===== src/rtl/regfile_wb_arbiter_if.sv =====
// Writeback bus between the NREQ writeback sources and the register-file write port.
// The arbiter takes the slave modport; whoever drives the requests takes master.
interface regfile_wb_arbiter_if #(
    parameter int NREQ = 3,
    parameter int DW   = 32,
    parameter int AW   = 5
);
    logic [NREQ-1:0]    req_valid;
    logic [NREQ-1:0]    req_ready;
    logic [NREQ*AW-1:0] req_wsel;
    logic [NREQ*DW-1:0] req_data;
    logic               rf_wen;
    logic [AW-1:0]      rf_wsel;
    logic [DW-1:0]      rf_in;
    logic [2**AW-1:0]   pend_mask;
    logic               drop_err;
    logic [7:0]         drop_cnt;

    modport slave (
        input  req_valid, req_wsel, req_data,
        output req_ready, rf_wen, rf_wsel, rf_in, pend_mask, drop_err, drop_cnt
    );

    modport master (
        output req_valid, req_wsel, req_data,
        input  req_ready, rf_wen, rf_wsel, rf_in, pend_mask, drop_err, drop_cnt
    );
endinterface


===== src/rtl/regfile_wb_arbiter.sv =====
// Round-robin arbiter sharing the single register-file write port among NREQ writeback sources.
// Writes aimed at the hardwired registers 0..PROT_REGS-1 are accepted, suppressed and counted.
module regfile_wb_arbiter #(
    parameter int NREQ      = 3,
    parameter int DW        = 32,
    parameter int AW        = 5,
    parameter int PROT_REGS = 3
) (
    input  logic                 clk,
    input  logic                 reset,
    regfile_wb_arbiter_if.slave  wb
);
    localparam int PW    = (NREQ > 1) ? $clog2(NREQ) : 1;
    localparam int NREGS = 2**AW;

    logic [PW-1:0]    rr_ptr;
    logic [PW-1:0]    win;
    logic [PW-1:0]    win_next;
    logic             found;
    logic [NREQ-1:0]  grant;
    logic [AW-1:0]    win_wsel;
    logic [DW-1:0]    win_data;
    logic             win_prot;
    logic [NREGS-1:0] one_hot;

    logic             rf_wen_q;
    logic [AW-1:0]    rf_wsel_q;
    logic [DW-1:0]    rf_in_q;
    logic [NREGS-1:0] pend_mask_q;
    logic             drop_err_q;
    logic [7:0]       drop_cnt_q;

    // Scan from rr_ptr upward (wrapping); the first valid requester wins.
    // NOTE: every signal written here gets a default before the loop, so no path leaves it unassigned and no latch is inferred.
    always_comb begin
        grant = '0;
        win   = '0;
        found = 1'b0;
        for (int k = 0; k < NREQ; k++) begin
            int cand;
            cand = (int'(rr_ptr) + k) % NREQ;
            if (!found && wb.req_valid[cand]) begin
                found       = 1'b1;
                win         = PW'(cand);
                grant[cand] = 1'b1;
            end
        end
    end

    assign win_next = (win == PW'(NREQ - 1)) ? '0 : win + 1'b1;
    assign win_wsel = wb.req_wsel[win*AW +: AW];
    assign win_data = wb.req_data[win*DW +: DW];
    assign win_prot = (win_wsel < AW'(PROT_REGS));
    assign one_hot  = {{(NREGS-1){1'b0}}, 1'b1} << win_wsel;

    // Grants are withheld while reset is held so no source believes it transferred.
    assign wb.req_ready = reset ? grant : '0;

    // NOTE: state is updated with non-blocking assignments so every register samples pre-edge values.
    always_ff @(posedge clk or negedge reset) begin
        if (!reset) begin
            rr_ptr      <= '0;
            rf_wen_q    <= 1'b0;
            rf_wsel_q   <= '0;
            rf_in_q     <= '0;
            pend_mask_q <= '0;
            drop_err_q  <= 1'b0;
            drop_cnt_q  <= '0;
        end else begin
            rf_wen_q    <= 1'b0;
            pend_mask_q <= '0;
            drop_err_q  <= 1'b0;
            if (found) begin
                rr_ptr    <= win_next;
                rf_wsel_q <= win_wsel;
                rf_in_q   <= win_data;
                if (win_prot) begin
                    drop_err_q <= 1'b1;
                    if (drop_cnt_q != 8'hFF) begin
                        drop_cnt_q <= drop_cnt_q + 8'd1;
                    end
                end else begin
                    rf_wen_q    <= 1'b1;
                    pend_mask_q <= one_hot;
                end
            end
        end
    end

    assign wb.rf_wen    = rf_wen_q;
    assign wb.rf_wsel   = rf_wsel_q;
    assign wb.rf_in     = rf_in_q;
    assign wb.pend_mask = pend_mask_q;
    assign wb.drop_err  = drop_err_q;
    assign wb.drop_cnt  = drop_cnt_q;
endmodule

===== src/flat_wrapper.sv =====
// flat-port wrapper written by rule: the top's interface ports become plain ports
module regfile_wb_arbiter_flat 
#(
    parameter int NREQ      = 3,
    parameter int DW        = 32,
    parameter int AW        = 5,
    parameter int PROT_REGS = 3
)
  (clk, reset, wb_req_valid, wb_req_wsel, wb_req_data, wb_req_ready, wb_rf_wen, wb_rf_wsel, wb_rf_in, wb_pend_mask, wb_drop_err, wb_drop_cnt);
  regfile_wb_arbiter_if #(.NREQ(NREQ), .DW(DW), .AW(AW)) wb_i ();
  input  logic clk;
  input  logic reset;
  input wire logic [$bits(wb_i.req_valid)-1:0] wb_req_valid;
  input wire logic [$bits(wb_i.req_wsel)-1:0] wb_req_wsel;
  input wire logic [$bits(wb_i.req_data)-1:0] wb_req_data;
  output wire logic [$bits(wb_i.req_ready)-1:0] wb_req_ready;
  output wire logic [$bits(wb_i.rf_wen)-1:0] wb_rf_wen;
  output wire logic [$bits(wb_i.rf_wsel)-1:0] wb_rf_wsel;
  output wire logic [$bits(wb_i.rf_in)-1:0] wb_rf_in;
  output wire logic [$bits(wb_i.pend_mask)-1:0] wb_pend_mask;
  output wire logic [$bits(wb_i.drop_err)-1:0] wb_drop_err;
  output wire logic [$bits(wb_i.drop_cnt)-1:0] wb_drop_cnt;
  assign wb_i.req_valid = wb_req_valid;
  assign wb_i.req_wsel = wb_req_wsel;
  assign wb_i.req_data = wb_req_data;
  assign wb_req_ready = wb_i.req_ready;
  assign wb_rf_wen = wb_i.rf_wen;
  assign wb_rf_wsel = wb_i.rf_wsel;
  assign wb_rf_in = wb_i.rf_in;
  assign wb_pend_mask = wb_i.pend_mask;
  assign wb_drop_err = wb_i.drop_err;
  assign wb_drop_cnt = wb_i.drop_cnt;
  regfile_wb_arbiter #(.NREQ(NREQ), .DW(DW), .AW(AW), .PROT_REGS(PROT_REGS)) u_core (.clk(clk), .reset(reset), .wb(wb_i));
endmodule

===== config.mk =====
export PLATFORM = ihp-sg13g2
export DESIGN_NAME = regfile_wb_arbiter_flat
export DESIGN_NICKNAME = d
export VERILOG_FILES = /design/src/rtl/regfile_wb_arbiter_if.sv /design/src/rtl/regfile_wb_arbiter.sv /design/src/flat_wrapper.sv
export SDC_FILE = /design/constraint.sdc
export NUM_CORES = 1
export LEC_CHECK = 0
export ABC_AREA = 0
export BUFFER_PORTS_ARGS = -buffer_cell sg13g2_buf_2
export CAP_MARGIN = 40
export CORE_ASPECT_RATIO = 0.75
export CORE_MARGIN = 18
export CORE_UTILIZATION = 23
export CTS_CLUSTER_SIZE = 4
export DETAILED_ROUTE_END_ITERATION = 16
export PLACE_DENSITY = 0.54
export SLEW_MARGIN = 20
export SYNTH_ARGS = -nofsm -noshare
export SYNTH_HDL_FRONTEND = slang
export SYNTH_SLANG_ARGS = --single-unit
export TNS_END_PERCENT = 10

===== constraint.sdc =====
create_clock -name clk -period 3.2 [get_ports clk]
set_clock_uncertainty 0.15 [all_clocks]
set_input_delay 0.96 -clock clk [delete_from_list [all_inputs] [get_ports clk]]
set_output_delay 0.96 -clock clk [all_outputs]
set_load 0.01 [all_outputs]

==> results by group, run 1 <==
Synth
  – Warnings, synthesis: 1
  – Ys flop type: dfrbpq_1
  – Count leader, synth: nor2_1
  – Post-synth top cells: nor2_1, dfrbpq_1, a21o_1, nor4_1, buf_1
  – Gate Count Post-Synth: 406
  – Yosys top cell by area: dfrbpq_1
  – Mapped cell area: 6770 sq um
  – Distinct cells, synth: 24
  – Synthesized area per cell: 16.7 sq um
  – Post-synth top area share: 56.4%
  – Sequential area share after synthesis: 56.4%
  – Synth area leaders: dfrbpq_1, nor2_1, a21o_1, nor4_1, buf_1
  – FF+latch count, synth: 78

Worst setup path
  – Crit path DAT: 1.67 ns
  – Critical Path Start Type: input port
  – Critical path type: in2out
  – CP Capture Type: primary output
  – Worst Path Max Fanout: 8
  – Req. time, crit path: 2.09 ns

STA
  – RSZ-0062 raised after global routing: false
  – PnR worst setup slack: 0.424 ns
  – Tightest Pin Transition: 0.413 ns
  – WHS: 0.137 ns
  – Fin crit period: 2.78 ns
  – Highest Clock Rate: 0.360 GHz
  – Final setup vio count: 0
  – Hold Violations, Final: 0
  – Worst slew margin relative to its limit: 83.5%
  – Period utilization: 86.7%
  – Max-slew violations: 0
  – Setup TNS: 0 ns
  – Max-fanout violation count: 1

Power and ir drop
  – Sequential share of power: 49.5%
  – Int Pwr: 2.47 mW
  – Power density cells: 332 nW/um^2
  – Pleak: 1280 nW
  – Tot Pwr: 3.13 mW
  – Part of the power in the clock network: 34.4%
  – Combinational Power Share: 16.1%
  – Net Sw Power: 0.664 mW
  – Switching Share: 21.2%
  – Peak supply drop: 5.50 mV

Finish
  – Share of cells above drive strength 1: 33.8%
  – Area of the multi-input gates: 2610 sq um
  – FF+latch area: 3820 sq um
  – Final Util: 32.3%
  – Layout Cells excl Fill: 639
  – Final instance area: 9430 sq um
  – Final Net Count: 755
  – Filler cell count: 1949
  – Antenna diodes: 0
  – Synth-to-Final Area Change: 39.2%

Place
  – Routability cong.: 0.561
  – DPL Wire Length: 16.3 mm
  – Port Buffer Count: 194
  – Area after DPL: 8670 sq um
  – Post-placement cell count: 620
  – Post-place setup slack: 0.337 ns

Global routing
  – Largest net degree at the start of global routing: 17
  – Vias in the first global route: 3889
  – Initial antenna violation count: 0
  – Gr ovfl total: 0
  – Tot GR Track Use: 5.98%
  – First-pass GRT wire length: 29.1 mm

Clock network
  – CTS buffer count: 17
  – Clock Latency Late Sink: 0.29 ns
  – Post-CTS setup buffer count: 0
  – Resized cells post-CTS: 0
  – CTS tree: built
  – # H-tree levels: 4
  – Hold_buf cts: 0
  – Root Buffer Master: buf_8
  – Max clock buf depth: 2
  – CTS sink cnt: 78
  – Clk slew on worst S/H paths: 0.03 ns

Floorplan
  – Die width: 234 microns
  – Rows: 39
  – Io pins: 198
  – Initial Utilization: 23.2%
  – Die area: 43200 sq um
  – Core ar.: 29200 sq um
  – Vert. Die Dim: 185 microns
  – Tap cell count: 0

Routing
  – Routed Wire Length: 19.5 mm
  – Wl on Metal2: 10.3 mm
  – Max Used Layer: Metal4
  – DR vias/cell: 5.60
  – Post-route antenna net violation count: 0
  – Vias: 3578
  – Metal4 wire length: 299 microns
  – Detailed-router iteration count before antenna repair: 4
  – Initial DRC Count: 110
  – Routed WL per cell: 30.6 microns
  – Metal3 routed WL: 8.97 mm
  – Post-detailed-route DRC marker count: 0

Hold path
  – Hold Path Class: reg2reg

Status
  – Status: finished, violations left
  – Failing checks: fanout limit

Job
  – Max-Cap Viols: 0
[state kept, by name, summed over array words and instances, names as in the netlist]
| signal | flops |
|---|---|
| u_core.wb.rf_wen | 1 |
| u_core.wb.drop_cnt | 8 |
| u_core.rr_ptr | 2 |
| u_core.wb.rf_wsel | 5 |
| u_core.wb.pend_mask | 29 |
| u_core.wb.drop_err | 1 |
| u_core.wb.rf_in | 32 |
[final timing paths]
kind	start	end	slack, ns	cells past startpoint
max in group asynchronous	reset	u_core.wb.rf_in[31]	1.31	5
min in group asynchronous	reset	u_core.wb.rf_wen	0.94	2
worst min-delay path	u_core.wb.rf_wsel[1]	u_core.wb.rf_wsel[1]	0.14	2
worst max register to register	u_core.rr_ptr[1]	u_core.wb.drop_cnt[5]	1.11	9
worst min register to register	u_core.wb.rf_wsel[1]	u_core.wb.rf_wsel[1]	0.14	2
worst max-delay path	wb_req_valid[0]	wb_req_ready[1]	0.42	5
[final cells by class]
class	count	area share (%)
clock buffer	17	7.95
inverter	18	1.04
clock inverter	2	0.115
multi-input combinational	278	27.6
tie	3	0.231
timing repair buffer	243	22.5
sequential	78	40.5
[placed cells by master (no fill, tap or decap)]
cell type  count
a22oi_1        5
a21o_1        36
buf_1         48
xor2_1         5
a221oi_1       2
buf_8          1
mux2_1         1
inv_1         20
nand3b_1       6
buf_4          1
tielo          3
buf_16        16
xnor2_1        2
dfrbpq_1      78
nor4_1        35
buf_2        194
nand2b_1       7
nor2_1       122
or2_1          5
a21oi_1        5
nand2_1       16
nor4_2         4
and2_1         3
nor3_1        10
nand3_1        4
o21ai_1       10
[power groups by stage]
| stage | sequential, mW | clock [mW] | combinational, mW |
|---|---|---|---|
| 6_report | 1.55 | 1.08 | 0.505 |
| 5_1_grt | 1.56 | 1.15 | 0.561 |
| 4_1_cts | 1.55 | 1.11 | 0.514 |
| 3_5_place_dp | 1.56 | 0 | 0.514 |
| 3_3_place_gp | 1.56 | 0 | 0.503 |
| 2_1_floorplan | 1.58 | 0 | 0.223 |
[routing by layer]
layer	up-vias	global-route usage, %
Metal3	50	10.0
Metal4	0	0.0205
Metal2	1641	14.3
Metal1	1887	-
Metal5	-	0
[cells by family (layout without fill, tap and decap cells)]
| kind of cell | Yosys count | after routing | synth area share (%) |
|---|---|---|---|
| flops | 78 | 78 | 56.4 |
| mux | 1 | 1 | 0.268 |
| xor+xnor | 7 | 7 | 1.50 |
| buf+inv | 49 | 280 | 5.01 |
| compound gates | 58 | 58 | 9.99 |
| other cells | 1 | 3 | 0.107 |
| simple gates | 212 | 212 | 26.7 |
[critical path, cell delays in order]
cell      delay [ns]
buf_2           0.09
a21o_1          0.13
a221oi_1        0.24
and2_1          0.15
buf_2           0.09
No activity file was read; power rests on OpenSTA's default activity.
==> run 2: changes to the inputs <==
--- a/config.mk
+++ b/config.mk
@@ -13,6 +13,7 @@
 export CORE_UTILIZATION = 23
 export CTS_CLUSTER_SIZE = 4
 export DETAILED_ROUTE_END_ITERATION = 16
+export GPL_TIMING_DRIVEN = 0
 export PLACE_DENSITY = 0.54
 export SLEW_MARGIN = 20
 export SYNTH_ARGS = -nofsm -noshare
==> run 2 against run 1 <==
Net effect: the run still ends with fanout limit unresolved; global-route usage grew 0.32 points; non-clock buffer count increased by 19; total power rose by 1.1%; highest routed layer unchanged; hold slack worse by 0.0017 ns; critical path type unchanged; fmax decreased by 5.5%; clock power about the same; largest power group unchanged; via count increased by 2.2%; core utilization increased by 0.50 points.
==> results by group, run 2 (synthesis gave the netlist of run 1 again) <==
Clock network
  – Clk slew on worst S/H paths: 0.03 ns
  – Max clock buf depth: 2
  – Resized cells post-CTS: 0
  – CTS tree: built
  – Root Buffer Master: buf_8
  – # H-tree levels: 4
  – Hold_buf cts: 0
  – CTS buffer count: 17
  – Clock Latency Late Sink: 0.29 ns
  – CTS sink cnt: 78
  – Post-CTS setup buffer count: 0

Routing
  – Metal4 wire length: 154 microns
  – Post-detailed-route DRC marker count: 0
  – Wl on Metal2: 10.5 mm
  – Post-route antenna net violation count: 0
  – Detailed-router iteration count before antenna repair: 4
  – DR vias/cell: 5.56
  – Initial DRC Count: 110
  – Max Used Layer: Metal4
  – Vias: 3657
  – Metal3 routed WL: 10.2 mm
  – Routed Wire Length: 20.8 mm
  – Routed WL per cell: 31.6 microns

Power and ir drop
  – Tot Pwr: 3.17 mW
  – Sequential share of power: 48.8%
  – Combinational Power Share: 16.8%
  – Peak supply drop: 4.05 mV
  – Net Sw Power: 0.688 mW
  – Switching Share: 21.7%
  – Power density cells: 331 nW/um^2
  – Int Pwr: 2.48 mW
  – Part of the power in the clock network: 34.4%
  – Pleak: 1270 nW

Finish
  – Final Util: 32.8%
  – Number of flip-flops under the largest register name: 32
  – Most frequent cells in the layout: buf_2, nor2_1, dfrbpq_1
  – Antenna diodes: 0
  – Final instance area: 9580 sq um
  – Synth-to-Final Area Change: 41.4%
  – Final Net Count: 774
  – Filler cell count: 1984
  – Layout Cells excl Fill: 658
  – Commonest non-fill, non-tap cell in the layout: buf_2
  – Share of cells above drive strength 1: 33.1%

STA
  – Tightest Pin Transition: 0.519 ns
  – Period utilization: 91.8%
  – Setup TNS: 0 ns
  – RSZ-0062 raised after global routing: false
  – Hold Violations, Final: 0
  – WHS: 0.136 ns
  – Fin crit period: 2.94 ns
  – Worst slew margin relative to its limit: 79.3%
  – Max-slew violations: 0
  – Max-fanout violation count: 1
  – PnR worst setup slack: 0.261 ns
  – Final setup vio count: 0
  – Highest Clock Rate: 0.340 GHz

Place
  – Post-placement cell count: 639
  – DPL Wire Length: 17.2 mm
  – Routability cong.: 0.556
  – Port Buffer Count: 194
  – Post-place setup slack: 0.0539 ns
  – Area after DPL: 8820 sq um

Floorplan
  – Die width: 234 microns
  – Io pins: 198
  – Core ar.: 29200 sq um
  – Die area: 43200 sq um
  – Tap cell count: 0
  – Initial Utilization: 23.2%
  – Vert. Die Dim: 185 microns
  – Rows: 39

Global routing
  – Tot GR Track Use: 6.31%
  – Initial antenna violation count: 0
  – Vias in the first global route: 4060
  – First-pass GRT wire length: 30.0 mm
  – Gr ovfl total: 0
  – Largest net degree at the start of global routing: 17

Worst setup path
  – CP Buf/Inv Count: 5
  – Max incr delay on CP: 0.24 ns
  – CP Capture Type: primary output
  – Slowest cell on the critical path: buf_1
  – Critical path type: in2out
  – Worst Path Max Fanout: 8
  – Crit path max-delay family: buffers and inverters
  – Most common cell on crit path: buf_1
  – Critical Path Start Type: input port
  – Crit path DAT: 1.83 ns
  – Crit-path cells: buf_2, buf_1, buf_1, buf_1, and2_1, buf_2
  – Req. time, crit path: 2.09 ns

Status
  – Status: finished, violations left
  – Failing checks: fanout limit

Job
  – Max-Cap Viols: 0

Hold path
  – Hold Path Class: reg2reg
## run 2: cell count changes in the layout (fill, tap and decap cells not counted), sizes merged
cell,change
buf,+19
## run 2: area by class of cell
class / count / area (sq um) / area share [%]
clock buffers: 17 / 749 / 7.82
clock inverters: 2 / 10.9 / 0.114
multi-input cells: 278 / 2610 / 27.2
tie cells: 3 / 21.8 / 0.227
repair buffers: 231 / 2030 / 21.2
plain buffers: 31 / 241 / 2.52
inverters: 18 / 98.0 / 1.02
flip-flops and latches: 78 / 3820 / 39.9
## run 2: worst paths after layout
path / slack (ns) / start / endpoint / depth (start not counted)
worst max register to register: 0.76 / u_core.rr_ptr[1] / u_core.wb.drop_cnt[5] / 13
min in group asynchronous: 0.88 / reset / u_core.wb.rf_in[4] / 2
worst min register to register: 0.14 / u_core.wb.drop_cnt[5] / u_core.wb.drop_cnt[5] / 1
worst min-delay path: 0.14 / u_core.wb.drop_cnt[5] / u_core.wb.drop_cnt[5] / 1
max in group asynchronous: 1.35 / reset / u_core.wb.pend_mask[13] / 5
worst max-delay path: 0.26 / reset / wb_req_ready[2] / 6
## run 2: power by group through the flow
stage | combinational (mW) | sequential (mW) | clock, mW
after floorplan | 0.223 | 1.58 | 0
after global placement | 0.516 | 1.56 | 0
after detailed placement | 0.542 | 1.56 | 0
after CTS | 0.543 | 1.55 | 1.11
after global routing | 0.593 | 1.56 | 1.15
final | 0.532 | 1.55 | 1.09
## run 2: routing by layer
layer	global-route usage, %	up-vias
Metal5	0	-
Metal4	0	0
Metal3	11.4	38
Metal2	14.1	1692
Metal1	-	1927
==> run 3: changes to the inputs <==
==> constraint.sdc (replaced) <==
create_clock -name clk -period 2.85 [get_ports clk]
set_clock_uncertainty 0.15 [all_clocks]
set_input_delay 0.855 -clock clk [delete_from_list [all_inputs] [get_ports clk]]
set_output_delay 0.855 -clock clk [all_outputs]
set_load 0.01 [all_outputs]
==> run 3 against run 2 <==
Net effect: the run still ends with fanout limit unresolved; non-clock buffer count stayed put; critical path depth unchanged; hold slack about the same; core utilization hardly changed; largest power group unchanged.
==> results by group, run 3 (synthesis gave the netlist of run 1 again) <==
Global routing
  – Largest net degree at the start of global routing: 17
  – Tot GR Track Use: 6.31%
  – First-pass GRT wire length: 30.0 mm
  – Initial antenna violation count: 0
  – Vias in the first global route: 4060
  – Gr ovfl total: 0

STA
  – Highest Clock Rate: 0.366 GHz
  – Final setup vio count: 0
  – Worst slew margin relative to its limit: 79.3%
  – Max-slew violations: 0
  – Tightest Pin Transition: 0.519 ns
  – Fin crit period: 2.73 ns
  – PnR worst setup slack: 0.121 ns
  – RSZ-0062 raised after global routing: false
  – Period utilization: 95.7%
  – Hold Violations, Final: 0
  – Max-fanout violation count: 1

Floorplan
  – Io pins: 198
  – Tap cell count: 0
  – Core ar.: 29200 sq um
  – Vert. Die Dim: 185 microns
  – Rows: 39
  – Initial Utilization: 23.2%
  – Die width: 234 microns
  – Die area: 43200 sq um

Routing
  – Routed WL per cell: 31.6 microns
  – Detailed-router iteration count before antenna repair: 4
  – Post-detailed-route DRC marker count: 0
  – Vias: 3657
  – Post-route antenna net violation count: 0
  – Initial DRC Count: 102
  – Routed Wire Length: 20.8 mm
  – DR vias/cell: 5.56

Place
  – DPL Wire Length: 17.2 mm
  – Post-place setup slack: -0.191 ns
  – Post-placement cell count: 639
  – Port Buffer Count: 194
  – Routability cong.: 0.556

Finish
  – Most frequent cells in the layout: buf_2, nor2_1, dfrbpq_1
  – Share of cells above drive strength 1: 33.3%
  – Layout Cells excl Fill: 658
  – Synth-to-Final Area Change: 41.4%
  – Antenna diodes: 0
  – Final Net Count: 774
  – Number of flip-flops under the largest register name: 32
  – Commonest non-fill, non-tap cell in the layout: buf_2

Clock network
  – CTS sink cnt: 78
  – Root Buffer Master: buf_8
  – CTS tree: built
  – Max clock buf depth: 2
  – CTS buffer count: 17
  – Clk slew on worst S/H paths: 0.03 ns
  – Clock Latency Late Sink: 0.29 ns
  – # H-tree levels: 4

Hold path
  – Hold Startpoint: u_core.wb.drop_cnt[5]
  – Hold Path Class: reg2reg

Power and ir drop
  – Sequential share of power: 48.8%
  – Peak supply drop: 4.55 mV
  – Power density cells: 371 nW/um^2
  – Part of the power in the clock network: 34.4%
  – Int Pwr: 2.78 mW
  – Switching Share: 21.8%
  – Combinational Power Share: 16.8%
  – Pleak: 1270 nW
  – Net Sw Power: 0.774 mW

Worst setup path
  – FF-to-FF Start: u_core.rr_ptr[1]
  – Critical Path Start Type: input port
  – Critical path type: in2out
  – Req. time, crit path: 1.85 ns
  – CP Capture Type: primary output
  – Crit path DAT: 1.72 ns
  – Worst Path Max Fanout: 8
  – CP startpoint: reset

Status
  – Failing checks: fanout limit
  – Status: finished, violations left

Job
  – Max-Cap Viols: 0
[run 3: changes by cell type in the layout (fill, tap and decap cells not counted)]
cell,before,now
buf_1,65,64
buf_2,195,196
[run 3: area by class of cell]
class                      instances  area (sq um)
tie                                3          21.8
buffer                            31           241
sequential                        78          3820
fill                            1983         19600
clock inverter                     2          10.9
timing repair buffer             231          2030
multi-input combinational        278          2610
clock buffer                      17           749
inverter                          18          98.0
[run 3: what timing repair did]
item / in CTS / in global routing
resized for setup: 0 / 1
setup buffers: 0 / 0
setup endpoints to repair: 0 / 10
hold buffers: 0 / 0
[run 3: path summary, 6_finish.rpt]
kind                                            to  slack, ns  cells after the start
setup reg to reg             u_core.wb.drop_cnt[5]       0.41                     11
max in group asynchronous  u_core.wb.pend_mask[13]       1.11                      5
setup / recovery                   wb_req_ready[2]       0.12                      6
hold / removal               u_core.wb.drop_cnt[5]       0.14                      1
min in group asynchronous       u_core.wb.rf_in[4]       0.77                      2
hold reg to reg              u_core.wb.drop_cnt[5]       0.14                      1
[run 3: stage by stage]
stage | TNS, ns | power, mW | util, % | hold slack, ns | instance area (sq um)
after floorplan | 0 | 2.02 | - | 0.138 | 6790
after global placement | -0.769 | 2.33 | 29.3 | 0.125 | 8550
after detailed placement | -1.81 | 2.36 | 30.2 | 0.128 | 8820
after CTS | 0 | 3.59 | 32.8 | 0.140 | 9580
after global routing | 0 | 3.71 | 32.9 | 0.157 | 9580
final | 0 | 3.56 | 32.9 | 0.136 | 9580
[run 3: power groups by stage]
stage	logic, mW	registers (mW)	clock network [mW]
floorplan	0.251	1.77	0
global placement	0.580	1.75	0
CTS	0.609	1.74	1.24
detailed placement	0.608	1.75	0
finish	0.598	1.74	1.22
global route	0.666	1.75	1.29
[run 3: critical path: stages]
cell and delay, ns:
buf_2 0.06, buf_1 0.16, buf_1 0.18, buf_1 0.24, and2_1 0.13, buf_2 0.09
[run 3: routing by layer]
layer   track usage [%]  wire, microns  vias to the layer above
Metal2             14.1          10400                     1691
Metal4                0            174                        0
Metal3             11.4          10200                       40
Metal5                0              0                        -
Metal1                -              -                     1926
